$ cat config.mk
export PLATFORM = ihp-sg13g2
export DESIGN_NAME = map_port_arbiter_flat
export DESIGN_NICKNAME = d
export VERILOG_FILES = /design/src/rtl/map_arb_pkg.sv /design/src/rtl/map_port_arbiter_if.sv /design/src/rtl/rr_arbiter.sv /design/src/rtl/map_port_arbiter.sv /design/src/flat_wrapper.sv
export SDC_FILE = /design/constraint.sdc
export NUM_CORES = 1
export LEC_CHECK = 0
export BUFFER_PORTS_ARGS = -buffer_cell sg13g2_buf_2
export CAP_MARGIN = 10
export CORE_MARGIN = 20
export CORE_UTILIZATION = 46
export DETAILED_ROUTE_END_ITERATION = 12
export PLACE_DENSITY = 0.87
export RECOVER_POWER = 25
export SLEW_MARGIN = 20
export SYNTH_ARGS = -nofsm -noshare
export SYNTH_HDL_FRONTEND = slang
export SYNTH_SLANG_ARGS = --single-unit
$ cat constraint.sdc
create_clock -name clk -period 1.18 [get_ports clk]
set_clock_uncertainty 0.1 [all_clocks]
set_input_delay 0.059 -clock clk [delete_from_list [all_inputs] [get_ports clk]]
set_output_delay 0.059 -clock clk [all_outputs]
set_load 0.01 [all_outputs]
$ cat src/rtl/map_arb_pkg.sv
// map_arb_pkg: shared constants, pipeline tag type and address packing for the map port arbiter.
package map_arb_pkg;
    localparam int MAP_W = 6;
    localparam int ADDR_W = 2 * MAP_W;
    localparam int CL_TANK1 = 0;
    localparam int CL_TANK2 = 1;
    localparam int CL_SHELL = 2;
    typedef enum logic [2:0] {NONE, VGA, CLI0, CLI1, CLI2} pipe_tag_t;
    function automatic logic [ADDR_W-1:0] pack_addr(input logic [MAP_W-1:0] y, input logic [MAP_W-1:0] x);
        return {y, x};
    endfunction
endpackage

$ cat src/rtl/map_port_arbiter_if.sv
// map_port_arbiter_if: VGA, client and memory-side signals of the map port arbiter.
interface map_port_arbiter_if #(
    parameter int MAP_W = 6,
    parameter int N_CLI = 3
);
    logic                   i_vga_req;
    logic [MAP_W-1:0]       i_vga_x, i_vga_y;
    logic                   o_vga_valid, o_vga_wall;
    logic [N_CLI-1:0]       i_req, i_we, i_wdata, o_gnt, o_rvalid;
    logic [N_CLI*MAP_W-1:0] i_x, i_y;
    logic                   o_rdata, o_starve;
    logic [2*MAP_W-1:0]     o_mem_addr;
    logic                   o_mem_we, o_mem_wdata, i_mem_rdata;
    modport slave (
        input  i_vga_req, i_vga_x, i_vga_y, i_req, i_we, i_wdata, i_x, i_y, i_mem_rdata,
        output o_vga_valid, o_vga_wall, o_gnt, o_rvalid, o_rdata, o_starve, o_mem_addr, o_mem_we, o_mem_wdata
    );
    modport master (
        output i_vga_req, i_vga_x, i_vga_y, i_req, i_we, i_wdata, i_x, i_y, i_mem_rdata,
        input  o_vga_valid, o_vga_wall, o_gnt, o_rvalid, o_rdata, o_starve, o_mem_addr, o_mem_we, o_mem_wdata
    );
endinterface

$ cat src/rtl/rr_arbiter.sv
// rr_arbiter: one-hot round-robin grant searching from ptr_i, suppressed entirely by block_i.
module rr_arbiter #(
    parameter int N = 3,
    localparam int PW = N > 1 ? $clog2(N) : 1
) (
    input  logic [N-1:0]  req_i,
    input  logic          block_i,
    input  logic [PW-1:0] ptr_i,
    output logic [N-1:0]  gnt_o,
    output logic [PW-1:0] ptr_nxt_o
);
    int   idx;
    logic found;
    always_comb begin
        gnt_o = '0;
        ptr_nxt_o = ptr_i;
        found = 1'b0;
        idx = 0;
        for (int k = 0; k < N; k++) begin
            idx = (int'(ptr_i) + k) % N;
            if (!found && !block_i && req_i[idx]) begin
                found = 1'b1;
                gnt_o[idx] = 1'b1;
                ptr_nxt_o = PW'((idx + 1) % N);
            end
        end
    end
endmodule

$ cat src/rtl/map_port_arbiter.sv
// map_port_arbiter: shares the single-port wall map between the VGA renderer (absolute priority)
// and round-robin clients, with a fixed three-cycle read latency for everyone.
module map_port_arbiter #(
    parameter int MAP_W = 6,
    parameter int N_CLI = 3,
    parameter int WAIT_MAX = 255
) (
    input logic clk,
    input logic rst_n,
    map_port_arbiter_if.slave bus
);
    import map_arb_pkg::*;
    localparam int PW = N_CLI > 1 ? $clog2(N_CLI) : 1;
    function automatic pipe_tag_t tag_of(input int k);
        return k == CL_TANK1 ? CLI0 : k == CL_TANK2 ? CLI1 : k == CL_SHELL ? CLI2 : NONE;
    endfunction
    logic [PW-1:0]      ptr_q, ptr_d, g;
    logic [N_CLI-1:0]   gnt, rvalid_q, rvalid_d;
    logic [2*MAP_W-1:0] addr_q, addr_d;
    logic               we_q, we_d, wd_q, wd_d, rd1_q, rd1_d, rd2_q;
    pipe_tag_t          tag1_q, tag1_d, tag2_q;
    logic               vga_valid_q, vga_wall_q, rdata_q, starve_q, starve_d;
    logic [7:0]         cnt_q, cnt_d;
    rr_arbiter #(.N(N_CLI)) u_rr (
        .req_i(bus.i_req), .block_i(bus.i_vga_req), .ptr_i(ptr_q), .gnt_o(gnt), .ptr_nxt_o(ptr_d)
    );
    always_comb begin
        g = '0;
        for (int k = 0; k < N_CLI; k++) if (gnt[k]) g = PW'(k);
        addr_d = addr_q;
        we_d = 1'b0;
        wd_d = wd_q;
        tag1_d = NONE;
        rd1_d = 1'b0;
        if (bus.i_vga_req) begin
            addr_d = pack_addr(bus.i_vga_y, bus.i_vga_x);
            tag1_d = VGA;
            rd1_d = 1'b1;
        end else if (|gnt) begin
            addr_d = pack_addr(bus.i_y[int'(g)*MAP_W +: MAP_W], bus.i_x[int'(g)*MAP_W +: MAP_W]);
            we_d = bus.i_we[g];
            wd_d = bus.i_wdata[g];
            tag1_d = tag_of(int'(g));
            rd1_d = !bus.i_we[g];
        end
        // a client is starving only while it waits without any grant going out
        cnt_d = |gnt ? 8'd0 : (|bus.i_req && cnt_q < 8'(WAIT_MAX)) ? cnt_q + 8'd1 : cnt_q;
        starve_d = starve_q | (cnt_d == 8'(WAIT_MAX));
        for (int k = 0; k < N_CLI; k++) rvalid_d[k] = rd2_q && tag2_q == tag_of(k);
    end
    always_ff @(posedge clk) begin
        if (!rst_n) begin
            ptr_q <= '0;
            addr_q <= '0;
            we_q <= 1'b0;
            wd_q <= 1'b0;
            tag1_q <= NONE;
            rd1_q <= 1'b0;
            tag2_q <= NONE;
            rd2_q <= 1'b0;
            vga_valid_q <= 1'b0;
            vga_wall_q <= 1'b0;
            rvalid_q <= '0;
            rdata_q <= 1'b0;
            cnt_q <= '0;
            starve_q <= 1'b0;
        end else begin
            ptr_q <= ptr_d;
            addr_q <= addr_d;
            we_q <= we_d;
            wd_q <= wd_d;
            tag1_q <= tag1_d;
            rd1_q <= rd1_d;
            tag2_q <= tag1_q;
            rd2_q <= rd1_q;
            vga_valid_q <= rd2_q && tag2_q == VGA;
            vga_wall_q <= (rd2_q && tag2_q == VGA) ? bus.i_mem_rdata : vga_wall_q;
            rvalid_q <= rvalid_d;
            rdata_q <= |rvalid_d ? bus.i_mem_rdata : rdata_q;
            cnt_q <= cnt_d;
            starve_q <= starve_d;
        end
    end
    assign bus.o_gnt = gnt;
    assign bus.o_rvalid = rvalid_q;
    assign bus.o_rdata = rdata_q;
    assign bus.o_vga_valid = vga_valid_q;
    assign bus.o_vga_wall = vga_wall_q;
    assign bus.o_starve = starve_q;
    assign bus.o_mem_addr = addr_q;
    assign bus.o_mem_we = we_q;
    assign bus.o_mem_wdata = wd_q;
endmodule
$ cat src/flat_wrapper.sv
// flat-port wrapper written by rule: the top's interface ports become plain ports
module map_port_arbiter_flat import map_arb_pkg::*;
#(
    parameter int MAP_W = 6,
    parameter int N_CLI = 3,
    parameter int WAIT_MAX = 255
)
  (clk, rst_n, bus_i_vga_req, bus_i_vga_x, bus_i_vga_y, bus_i_req, bus_i_we, bus_i_wdata, bus_i_x, bus_i_y, bus_i_mem_rdata, bus_o_vga_valid, bus_o_vga_wall, bus_o_gnt, bus_o_rvalid, bus_o_rdata, bus_o_starve, bus_o_mem_addr, bus_o_mem_we, bus_o_mem_wdata);
  map_port_arbiter_if #(.MAP_W(MAP_W), .N_CLI(N_CLI)) bus_i ();
  input logic clk;
  input logic rst_n;
  input wire logic [$bits(bus_i.i_vga_req)-1:0] bus_i_vga_req;
  input wire logic [$bits(bus_i.i_vga_x)-1:0] bus_i_vga_x;
  input wire logic [$bits(bus_i.i_vga_y)-1:0] bus_i_vga_y;
  input wire logic [$bits(bus_i.i_req)-1:0] bus_i_req;
  input wire logic [$bits(bus_i.i_we)-1:0] bus_i_we;
  input wire logic [$bits(bus_i.i_wdata)-1:0] bus_i_wdata;
  input wire logic [$bits(bus_i.i_x)-1:0] bus_i_x;
  input wire logic [$bits(bus_i.i_y)-1:0] bus_i_y;
  input wire logic [$bits(bus_i.i_mem_rdata)-1:0] bus_i_mem_rdata;
  output wire logic [$bits(bus_i.o_vga_valid)-1:0] bus_o_vga_valid;
  output wire logic [$bits(bus_i.o_vga_wall)-1:0] bus_o_vga_wall;
  output wire logic [$bits(bus_i.o_gnt)-1:0] bus_o_gnt;
  output wire logic [$bits(bus_i.o_rvalid)-1:0] bus_o_rvalid;
  output wire logic [$bits(bus_i.o_rdata)-1:0] bus_o_rdata;
  output wire logic [$bits(bus_i.o_starve)-1:0] bus_o_starve;
  output wire logic [$bits(bus_i.o_mem_addr)-1:0] bus_o_mem_addr;
  output wire logic [$bits(bus_i.o_mem_we)-1:0] bus_o_mem_we;
  output wire logic [$bits(bus_i.o_mem_wdata)-1:0] bus_o_mem_wdata;
  assign bus_i.i_vga_req = bus_i_vga_req;
  assign bus_i.i_vga_x = bus_i_vga_x;
  assign bus_i.i_vga_y = bus_i_vga_y;
  assign bus_i.i_req = bus_i_req;
  assign bus_i.i_we = bus_i_we;
  assign bus_i.i_wdata = bus_i_wdata;
  assign bus_i.i_x = bus_i_x;
  assign bus_i.i_y = bus_i_y;
  assign bus_i.i_mem_rdata = bus_i_mem_rdata;
  assign bus_o_vga_valid = bus_i.o_vga_valid;
  assign bus_o_vga_wall = bus_i.o_vga_wall;
  assign bus_o_gnt = bus_i.o_gnt;
  assign bus_o_rvalid = bus_i.o_rvalid;
  assign bus_o_rdata = bus_i.o_rdata;
  assign bus_o_starve = bus_i.o_starve;
  assign bus_o_mem_addr = bus_i.o_mem_addr;
  assign bus_o_mem_we = bus_i.o_mem_we;
  assign bus_o_mem_wdata = bus_i.o_mem_wdata;
  map_port_arbiter #(.MAP_W(MAP_W), .N_CLI(N_CLI), .WAIT_MAX(WAIT_MAX)) u_core (.clk(clk), .rst_n(rst_n), .bus(bus_i));
endmodule
==> metrics.cfg, run 1 <==
[yosys]
syn-cell-area_um2 = 3880
synthTopCellsByArea = dfrbpq_1, mux2_1, o21ai_1
synth_top_area_cell = dfrbpq_1
synthFlopType = dfrbpq_1
synth.distinct_cells = 31
yosysWarningCount = 1
synth_top_cell_area_share_pct = 49.2
netlist_instances = 243
ys_seq_elements = 39
avgSynthCellArea_um2 = 16.0
yosysSeqAreaShare_pct = 49.2

[cells_and_area]
fin_nets = 490
drive_above_1_share_pct = 26.4
final_core_util_pct = 72.3
syn_to_final_growth_pct = 48.3
antenna_cells = 0

[cts]
cts_sinks = 39
numCtsBuffers = 9
clock_path_buffers = 2
cts-root-buf = buf_4
cts_tree = built
cts_max_level = 3
clk_pin_slew_worst_paths_ps = 40
clock_latency_ps = 230

[floorplan]
rows = 23
fp.coreArea_um2 = 7970
initial_core_util_pct = 48.7
die_width_um = 132
dieArea_um2 = 17400
n_tap_cell = 0
die_y_um = 132
ios = 85

[critical_path]
critPathKind = reg2reg
crit_slowest_cell = dfrbpq_2
path_max_fanout = 5
cp.buffers_inverters = 1
r2r_slack_ps = -100
crit_required_ps = 1190
worstReg2RegEnd = u_core.bus.o_mem_addr[11]$_SDFFE_PN0P_
endpoint_kind = flip-flop
timing.rr.start = u_core.ptr_q[1]$_SDFFE_PN0P_
path_cells = a21o_1 -> a221oi_1 -> buf_4 -> mux2_1 -> or4_1 -> and4_1
crit_arrival_ps = 1290
slowest_delay_ps = 200
crit_path_start_kind = flip-flop
rr_worst_depth = 6
crit_family = compound AO/OA/AOI/OAI gates

[outcome]
failed_checks = negative setup slack
status = finished with violations

[hold_path]
holdPathStages = 5
hold_path_class = in2reg
worstHoldStart = bus_i_vga_x[5]
min_delay_worst_endpoint = u_core.bus.o_mem_addr[5]$_SDFFE_PN0P_

[timing]
fin_ws_ps = -101
hold_ws_ps = 20.3
slew_viol_final = 0
rsz0062_at_grt = true
fmaxAchievable_mhz = 780
fin_crit_ps = 1280
fin_setup_tns_ps = -976
setup_viol = 17
maxSlewHeadroom_pct = 91.1
timing.final.crit_share_pct = 109
worst_pin_slew_ps = 224
drv_fanout = 0
timing_hold_violations_final = 0

[grt]
grt_pass1_vias = 2267
grt_max_degree = 9
antenna_found_initial = 0
grt_pass1_wl_um = 15700
grt_usage_pct = 8.29
grt_overflow = 0

[route]
drtIter0Drc = 187
drc_errors = 0
first_pass_iters = 5
routed_wirelength_um = 11100
avgViaCountPerCell = 5.69
postRouteAntennaNets = 0
wire_per_inst_um = 26.0
vias = 2437

[placement]
port_buffers = 84
hpwl_um = 7640
gp_congestion = 0.544
dp_slack_ps = -76.8

[power_and_ir_drop]
leakagePower_nw = 185
worst_ir_drop_vdd_uv = 4720
power-per-cell-area_nw_per_um2 = 504

[flow_run]
max_cap_violations = 0

layout by cell type, fill, tap and decap left out, types with 3 or more instances in the layout:
cell / count
a22oi_1: 3
nand3_1: 5
nor2_1: 20
buf_4: 11
a21oi_1: 15
mux2_1: 15
and4_1: 4
nor2_2: 7
nor3_1: 7
o21ai_1: 31
and2_1: 6
dlygate4sd3_1: 20
nand2_1: 17
inv_1: 24
nand4_1: 4
buf_1: 44
nand2b_1: 5
buf_2: 77
dfrbpq_1: 36
buf_8: 7
dfrbpq_2: 3
and3_1: 4
tiehi: 39
cell families (layout without fill, tap and decap cells):
logic type                count (synthesis)  after routing  share of synthesized area (%)
xor gates and xnor gates                  4              4                           1.49
AOI/OAI and AO/OA                        54             54                           13.3
other                                     1             39                          0.187
buffers and inverters                    37            184                           6.87
muxes                                    16             16                           7.47
DFF                                      39             39                           49.2
and+or+nand+nor                          92             92                           21.5
state kept, by name (all words and copies together), names as in the netlist:
signal / cells
u_core.bus.o_mem_addr: 12
u_core.cnt_q: 8
u_core.bus.o_rvalid: 3
u_core.tag1_q: 3
u_core.tag2_q: 3
u_core.ptr_q: 2
u_core.bus.o_mem_wdata: 1
u_core.bus.o_mem_we: 1
u_core.bus.o_rdata: 1
u_core.bus.o_starve: 1
u_core.bus.o_vga_valid: 1
u_core.bus.o_vga_wall: 1
u_core.rd1_q: 1
u_core.rd2_q: 1
metal layers:
layer / wire length (um) / GRT usage, %
Metal2: 6200 / 23.8
Metal3: 3780 / 10.5
Metal4: 1160 / 0.729
Metal5: 0 / 0
worst register-to-register path: cells and delay by family (launching register included):
| family | cells | stage delay [ps] |
|---|---|---|
| buf+inv | 1 | 170 |
| simple gates | 2 | 250 |
| mux | 1 | 180 |
| compound gates | 2 | 280 |
| flops | 1 | 200 |
area by class of cell:
class                   count  area [um2]
fillers                   342        2210
flip-flops and latches     39        1920
multi-input cells         166        1750
repair buffers            150        1540
tie cells                  39         283
inverters                  24         136
clock buffers               9         131
clock inverters             1        5.44
through the flow:
step	instance area [um2]	instances	power (mW)
floorplan	4160	281	2.08
global placement	5070	388	2.23
detailed placement	5070	388	2.24
CTS	5590	421	2.86
global route	5760	428	3.00
finish	5760	428	2.91
report_power, final:
group	total (mW)	internal (mW)	switching (mW)
combinational	0.444	0.230	0.213
clock	0.576	0.282	0.294
sequential	1.89	1.86	0.0237
total	2.91	2.37	0.531
how the worst max path moves through the flow:
stage	from	endpoint	slack, ps	depth (start not counted)
global placement	u_core.ptr_q[1]$_SDFFE_PN0P_	u_core.bus.o_mem_addr[9]$_SDFFE_PN0P_	-0.05	7
finish	u_core.ptr_q[1]$_SDFFE_PN0P_	u_core.bus.o_mem_addr[11]$_SDFFE_PN0P_	-100	6
floorplan	u_core.ptr_q[1]$_SDFFE_PN0P_	u_core.bus.o_mem_addr[11]$_SDFFE_PN0P_	-6	6
global route	u_core.ptr_q[1]$_SDFFE_PN0P_	u_core.bus.o_mem_addr[11]$_SDFFE_PN0P_	-160	6
CTS	u_core.ptr_q[1]$_SDFFE_PN0P_	u_core.bus.o_mem_addr[7]$_SDFFE_PN0P_	-60	7
detailed placement	u_core.ptr_q[1]$_SDFFE_PN0P_	u_core.bus.o_mem_addr[7]$_SDFFE_PN0P_	-80	7
synthesized netlist by cell type (all sizes together), types with 4 or more instances:
master  number
dfrbpq      39
and3         4
nor3         9
nand3        5
a21oi       15
nor2        27
and2         6
and4         5
buf         13
mux2        16
o21ai       31
inv         24
nand4        4
nand2b       5
nand2       17
timing repair:
action                     in CTS  in global routing
resized for setup               8                 23
pin swaps                       1                  7
hold endpoints to repair       16                  0
setup endpoints to repair      16                 21
setup buffers                   3                  7
hold buffers                   20                  0
No activity file was read; power rests on OpenSTA's default activity.
==> inputs of run 2 (changes only) <==
--- a/config.mk
+++ b/config.mk
@@ -6,12 +6,12 @@
 export NUM_CORES = 1
 export LEC_CHECK = 0
 export BUFFER_PORTS_ARGS = -buffer_cell sg13g2_buf_2
-export CAP_MARGIN = 10
 export CORE_MARGIN = 20
 export CORE_UTILIZATION = 46
 export DETAILED_ROUTE_END_ITERATION = 12
 export PLACE_DENSITY = 0.87
 export RECOVER_POWER = 25
+export SETUP_SLACK_MARGIN = 0.4
 export SLEW_MARGIN = 20
 export SYNTH_ARGS = -nofsm -noshare
 export SYNTH_HDL_FRONTEND = slang
==> metrics.cfg, run 2 (same netlist as run 1, synthesis figures left out) <==
[outcome]
status = finished with violations
failed_checks = negative hold slack, negative setup slack

[cells_and_area]
drive_above_1_share_pct = 34.6
layout.area.seq_um2 = 1930
fin_nets = 516
multi_input_area_um2 = 1830
largest_register_ffs = 12
antenna_cells = 0
fillers = 319
syn_to_final_growth_pct = 58.7
final_common_cell = buf_2
layout_common_cells = buf_2, buf_1, tiehi, o21ai_1, dfrbpq_1

[floorplan]
die_width_um = 132
rows = 23
die_y_um = 132
dieArea_um2 = 17400
fp.coreArea_um2 = 7970
ios = 85
initial_core_util_pct = 48.7
n_tap_cell = 0

[power_and_ir_drop]
switching_share_pct = 18.9
power-per-cell-area_nw_per_um2 = 491
seqPwrFrac_pct = 62.4
p_clk_share_pct = 21.3
comb_power_share_pct = 16.3
power_mw = 3.03
worst_ir_drop_vdd_uv = 4720
p_switching_mw = 0.573
power.internal_mw = 2.45
leakagePower_nw = 165

[placement]
gp_congestion = 0.513
hpwl_um = 7570
port_buffers = 84

[grt]
use_metal4_pct = 1.21
grt_max_degree = 9
grt_overflow = 0
grt_pass1_wl_um = 16600
antenna_found_initial = 0
grt_util_metal2_pct = 24.4
grt_usage_pct = 8.59
busiest_layer = Metal2
grt_use_metal3_pct = 10.7
grt_pass1_vias = 2475

[timing]
worst_pin_slew_ps = 235
fin_setup_tns_ps = -1640
timing_hold_violations_final = 1
fin_crit_ps = 1370
setup_viol = 18
timing.final.crit_share_pct = 116
fin_ws_ps = -191
hold_ws_ps = -2.08
rsz0062_at_grt = true
maxSlewHeadroom_pct = 90.6
fmaxAchievable_mhz = 730
drv_fanout = 0
slew_viol_final = 0

[cts]
clock_latency_ps = 230
cts_tree = built
cts_sinks = 39
clock_path_buffers = 2
numCtsBuffers = 9
cts-root-buf = buf_4
cts_max_level = 3
clk_pin_slew_worst_paths_ps = 40

[critical_path]
path_cells = buf_2 -> nand2b_1 -> a21o_1 -> buf_2 -> a21oi_1 -> buf_1 -> nor4_1 -> nand2b_1
crit_slowest_cell = dfrbpq_2
crit_path_start_kind = flip-flop
critPathKind = reg2reg
crit_arrival_ps = 1380
crit_required_ps = 1190
path_max_fanout = 3
slowest_delay_ps = 200
endpoint_kind = flip-flop

[route]
drtIter0Drc = 167
routed-wl-metal4_um = 1360
wire_per_inst_um = 25.8
first_pass_iters = 5
drc_errors = 0
metal2_length_um = 6380
avgViaCountPerCell = 5.69
vias = 2611
postRouteAntennaNets = 0
metal3WireLength_um = 4100
routed_wirelength_um = 11900

[hold_path]
hold_path_class = in2reg

[flow_run]
max_cap_violations = 0

==> run 2: cell count changes in the layout (fill, tap and decap cells not counted), moves of 3 or more <==
cell	delta
buf_1	+13
buf_2	+18
buf_8	+5
dfrbpq_1	-7
dfrbpq_2	+7
dlygate4sd3_1	-3
nor2_1	-9
nor2_2	+9
nor3_1	-4
nor3_2	+4
==> run 2: worst paths after layout <==
kind,from,to,slack (ps),cells past startpoint
min,bus_i_y[12],u_core.bus.o_mem_addr[6]$_SDFFE_PN0P_,-2,3
max,u_core.ptr_q[1]$_SDFFE_PN0P_,u_core.rd1_q$_SDFF_PN0_,-190,8
max reg2reg,u_core.ptr_q[1]$_SDFFE_PN0P_,u_core.rd1_q$_SDFF_PN0_,-190,8
min reg2reg,u_core.tag1_q[2]$_SDFF_PP0_,u_core.tag2_q[2]$_SDFF_PN0_,170,1
==> run 2: metal layers <==
layer	part of all wire [%]	up-vias
Metal1	-	1253
Metal2	54	1157
Metal3	35	197
Metal4	11	4
Metal5	0.084	-
==> run 2: timing repair <==
item | in CTS | in global routing
gates resized for setup | 33 | 25
endpoints found under the setup margin | 34 | 35
pin swaps | 20 | 25
hold buffers | 14 | 3
endpoints found under the hold margin | 15 | 3
setup buffers | 25 | 12
==> run 2: cell type report <==
class,instances,share of cell area (%)
Clock buffer,14,2.71
Clock inverter,1,0.0883
Inverter,24,2.38
Multi-Input combinational cell,166,29.8
Sequential cell,39,31.3
Tie cell,39,4.59
Timing Repair Buffer,176,29.2
==> run 2: worst max-delay path, delay by kind of cell, from the launching register on <==
kind / cells / cell delay, ps
AND/OR/NAND/NOR: 3 / 400
buffers and inverters: 3 / 290
AO/OA/AOI/OAI: 2 / 270
flip-flops: 1 / 200
==> run 2: power groups by stage <==
stage | combinational [mW] | sequential [mW] | clock, mW
global route | 0.528 | 1.89 | 0.717
floorplan | 0.186 | 1.91 | 0
finish | 0.493 | 1.89 | 0.645
detailed placement | 0.357 | 1.91 | 0
CTS | 0.430 | 1.89 | 0.654
global placement | 0.346 | 1.90 | 0
==> run 2: metrics by stage <==
stage | cell area (um2) | setup WS, ps | hold WS [ps] | std cells | util, %
floorplan | 4270 | -4.90 | 64.1 | 281 | -
global placement | 5170 | -35.6 | 150 | 390 | 64.9
detailed placement | 5170 | -78.6 | 156 | 390 | 64.9
CTS | 5910 | -53.3 | 1.14 | 444 | 74.2
global route | 6170 | -224 | -0.691 | 459 | 77.4
finish | 6170 | -191 | -2.08 | 459 | 77.4
==> inputs of run 3 (changes only) <==
--- a/config.mk
+++ b/config.mk
@@ -7,9 +7,9 @@
 export LEC_CHECK = 0
 export BUFFER_PORTS_ARGS = -buffer_cell sg13g2_buf_2
 export CORE_MARGIN = 20
-export CORE_UTILIZATION = 46
+export CORE_UTILIZATION = 51
 export DETAILED_ROUTE_END_ITERATION = 12
-export PLACE_DENSITY = 0.87
+export PLACE_DENSITY = 0.91
 export RECOVER_POWER = 25
 export SETUP_SLACK_MARGIN = 0.4
 export SLEW_MARGIN = 20
==> constraint.sdc (replaced) <==
create_clock -name clk -period 1.4 [get_ports clk]
set_clock_uncertainty 0.1 [all_clocks]
set_input_delay 0.07 -clock clk [delete_from_list [all_inputs] [get_ports clk]]
set_output_delay 0.07 -clock clk [all_outputs]
set_load 0.01 [all_outputs]
==> metrics.cfg, run 3 (same netlist as run 1, synthesis figures left out) <==
[route]
drc_errors = 0
avgViaCountPerCell = 5.90
routed_wirelength_um = 11500
vias = 2560
postRouteAntennaNets = 0
first_pass_iters = 4
wire_per_inst_um = 26.4
drtIter0Drc = 227

[timing]
hold_ws_ps = -3.18
drv_fanout = 0
fin_setup_tns_ps = 0
timing_hold_violations_final = 1
slew_viol_final = 0
rsz0062_at_grt = true
worst_pin_slew_ps = 321
maxSlewHeadroom_pct = 87.2
fin_crit_ps = 1280
fmaxAchievable_mhz = 783
setup_viol = 0
timing.final.crit_share_pct = 91.2

[power_and_ir_drop]
power-per-cell-area_nw_per_um2 = 434
leakagePower_nw = 138
worst_ir_drop_vdd_uv = 2810

[cells_and_area]
antenna_cells = 0
drive_above_1_share_pct = 29.5
syn_to_final_growth_pct = 49.2
fin_nets = 490
largest_register_ffs = 12
final_area_um2 = 5800
final_common_cell = buf_2
layout_common_cells = buf_2, buf_1, tiehi, o21ai_1, dfrbpq_1

[cts]
clock_path_buffers = 2
clock_latency_ps = 220
numCtsBuffers = 9
cts_max_level = 3
cts_tree = built
cts-root-buf = buf_4
clk_pin_slew_worst_paths_ps = 40
cts_sinks = 39

[flow_run]
max_cap_violations = 0

[grt]
grt_max_degree = 9
grt_overflow = 0
grt_pass1_vias = 2318
grt_usage_pct = 9.28
grt_pass1_wl_um = 16300
antenna_found_initial = 0

[floorplan]
rows = 22
ios = 85
n_tap_cell = 0
die_width_um = 127
die_y_um = 127
dieArea_um2 = 16200
initial_core_util_pct = 53.8
fp.coreArea_um2 = 7220

[critical_path]
path_max_fanout = 5
slowest_delay_ps = 220
crit_path_start_kind = flip-flop
crit_slowest_cell = a21o_2
endpoint_kind = output pin
crit_required_ps = 1230
critPathKind = reg2out
path_cells = buf_2 -> nand2b_1 -> a21o_1 -> a21o_2 -> inv_4 -> buf_8
crit_arrival_ps = 1110

[hold_path]
hold_path_class = in2reg

[placement]
gp_congestion = 0.529
port_buffers = 84
placed_area_um2 = 4970
hpwl_um = 7120

[outcome]
status = finished with violations
failed_checks = negative hold slack

## run 3: area by class of cell
type,count,area [um2]
Clock buffer,15,174
Inverter,24,136
Timing Repair Buffer,150,1490
Sequential cell,39,1930
Multi-Input combinational cell,166,1780
Clock inverter,1,5.44
Fill cell,271,1430
Tie cell,39,283
## run 3: path summary, 6_finish.rpt
kind / startpoint / end / slack [ps] / cells after the start
max: u_core.ptr_q[1]$_SDFFE_PN0P_ / bus_o_gnt[2] / 120 / 6
min: bus_i_y[14] / u_core.bus.o_mem_addr[8]$_SDFFE_PN0P_ / -3 / 3
max reg2reg: u_core.ptr_q[1]$_SDFFE_PN0P_ / u_core.bus.o_mem_wdata$_SDFFE_PN0P_ / 130 / 7
min reg2reg: u_core.rd1_q$_SDFF_PN0_ / u_core.rd2_q$_SDFF_PN0_ / 170 / 1
## run 3: layer usage
layer / GRT usage (%) / vias up / routed length [um]
Metal5: 0 / - / 0
Metal4: 0.887 / 0 / 1400
Metal3: 11.3 / 224 / 3820
Metal2: 27.1 / 1134 / 6240
Metal1: - / 1202 / -
## run 3: where the power goes
| group | switching (mW) | internal, mW |
|---|---|---|
| clock | 0.266 | 0.286 |
| sequential | 0.0197 | 1.57 |
| combinational | 0.184 | 0.191 |
## run 3: what timing repair did
action / in CTS / in global routing
setup buffers: 28 / 7
pin swaps: 15 / 21
endpoints found under the setup margin: 29 / 33
hold endpoints to repair: 12 / 0
gates resized for setup: 23 / 21
hold buffers: 11 / 0
## run 3: critical path: cells and delay by family, from the launching register on
family	cells	cell delay (ps)
buf+inv	3	210
flops	1	190
compound gates	2	380
simple gates	1	100
## run 3: per-stage QoR
stage	setup slack, ps	cells	total power [mW]	util, %
2_1_floorplan	215	281	1.76	-
3_3_place_gp	157	372	1.87	68.7
3_5_place_dp	115	372	1.88	68.7
4_1_cts	169	427	2.46	78.1
5_1_grt	53.9	434	2.59	80.2
6_report	123	434	2.52	80.2
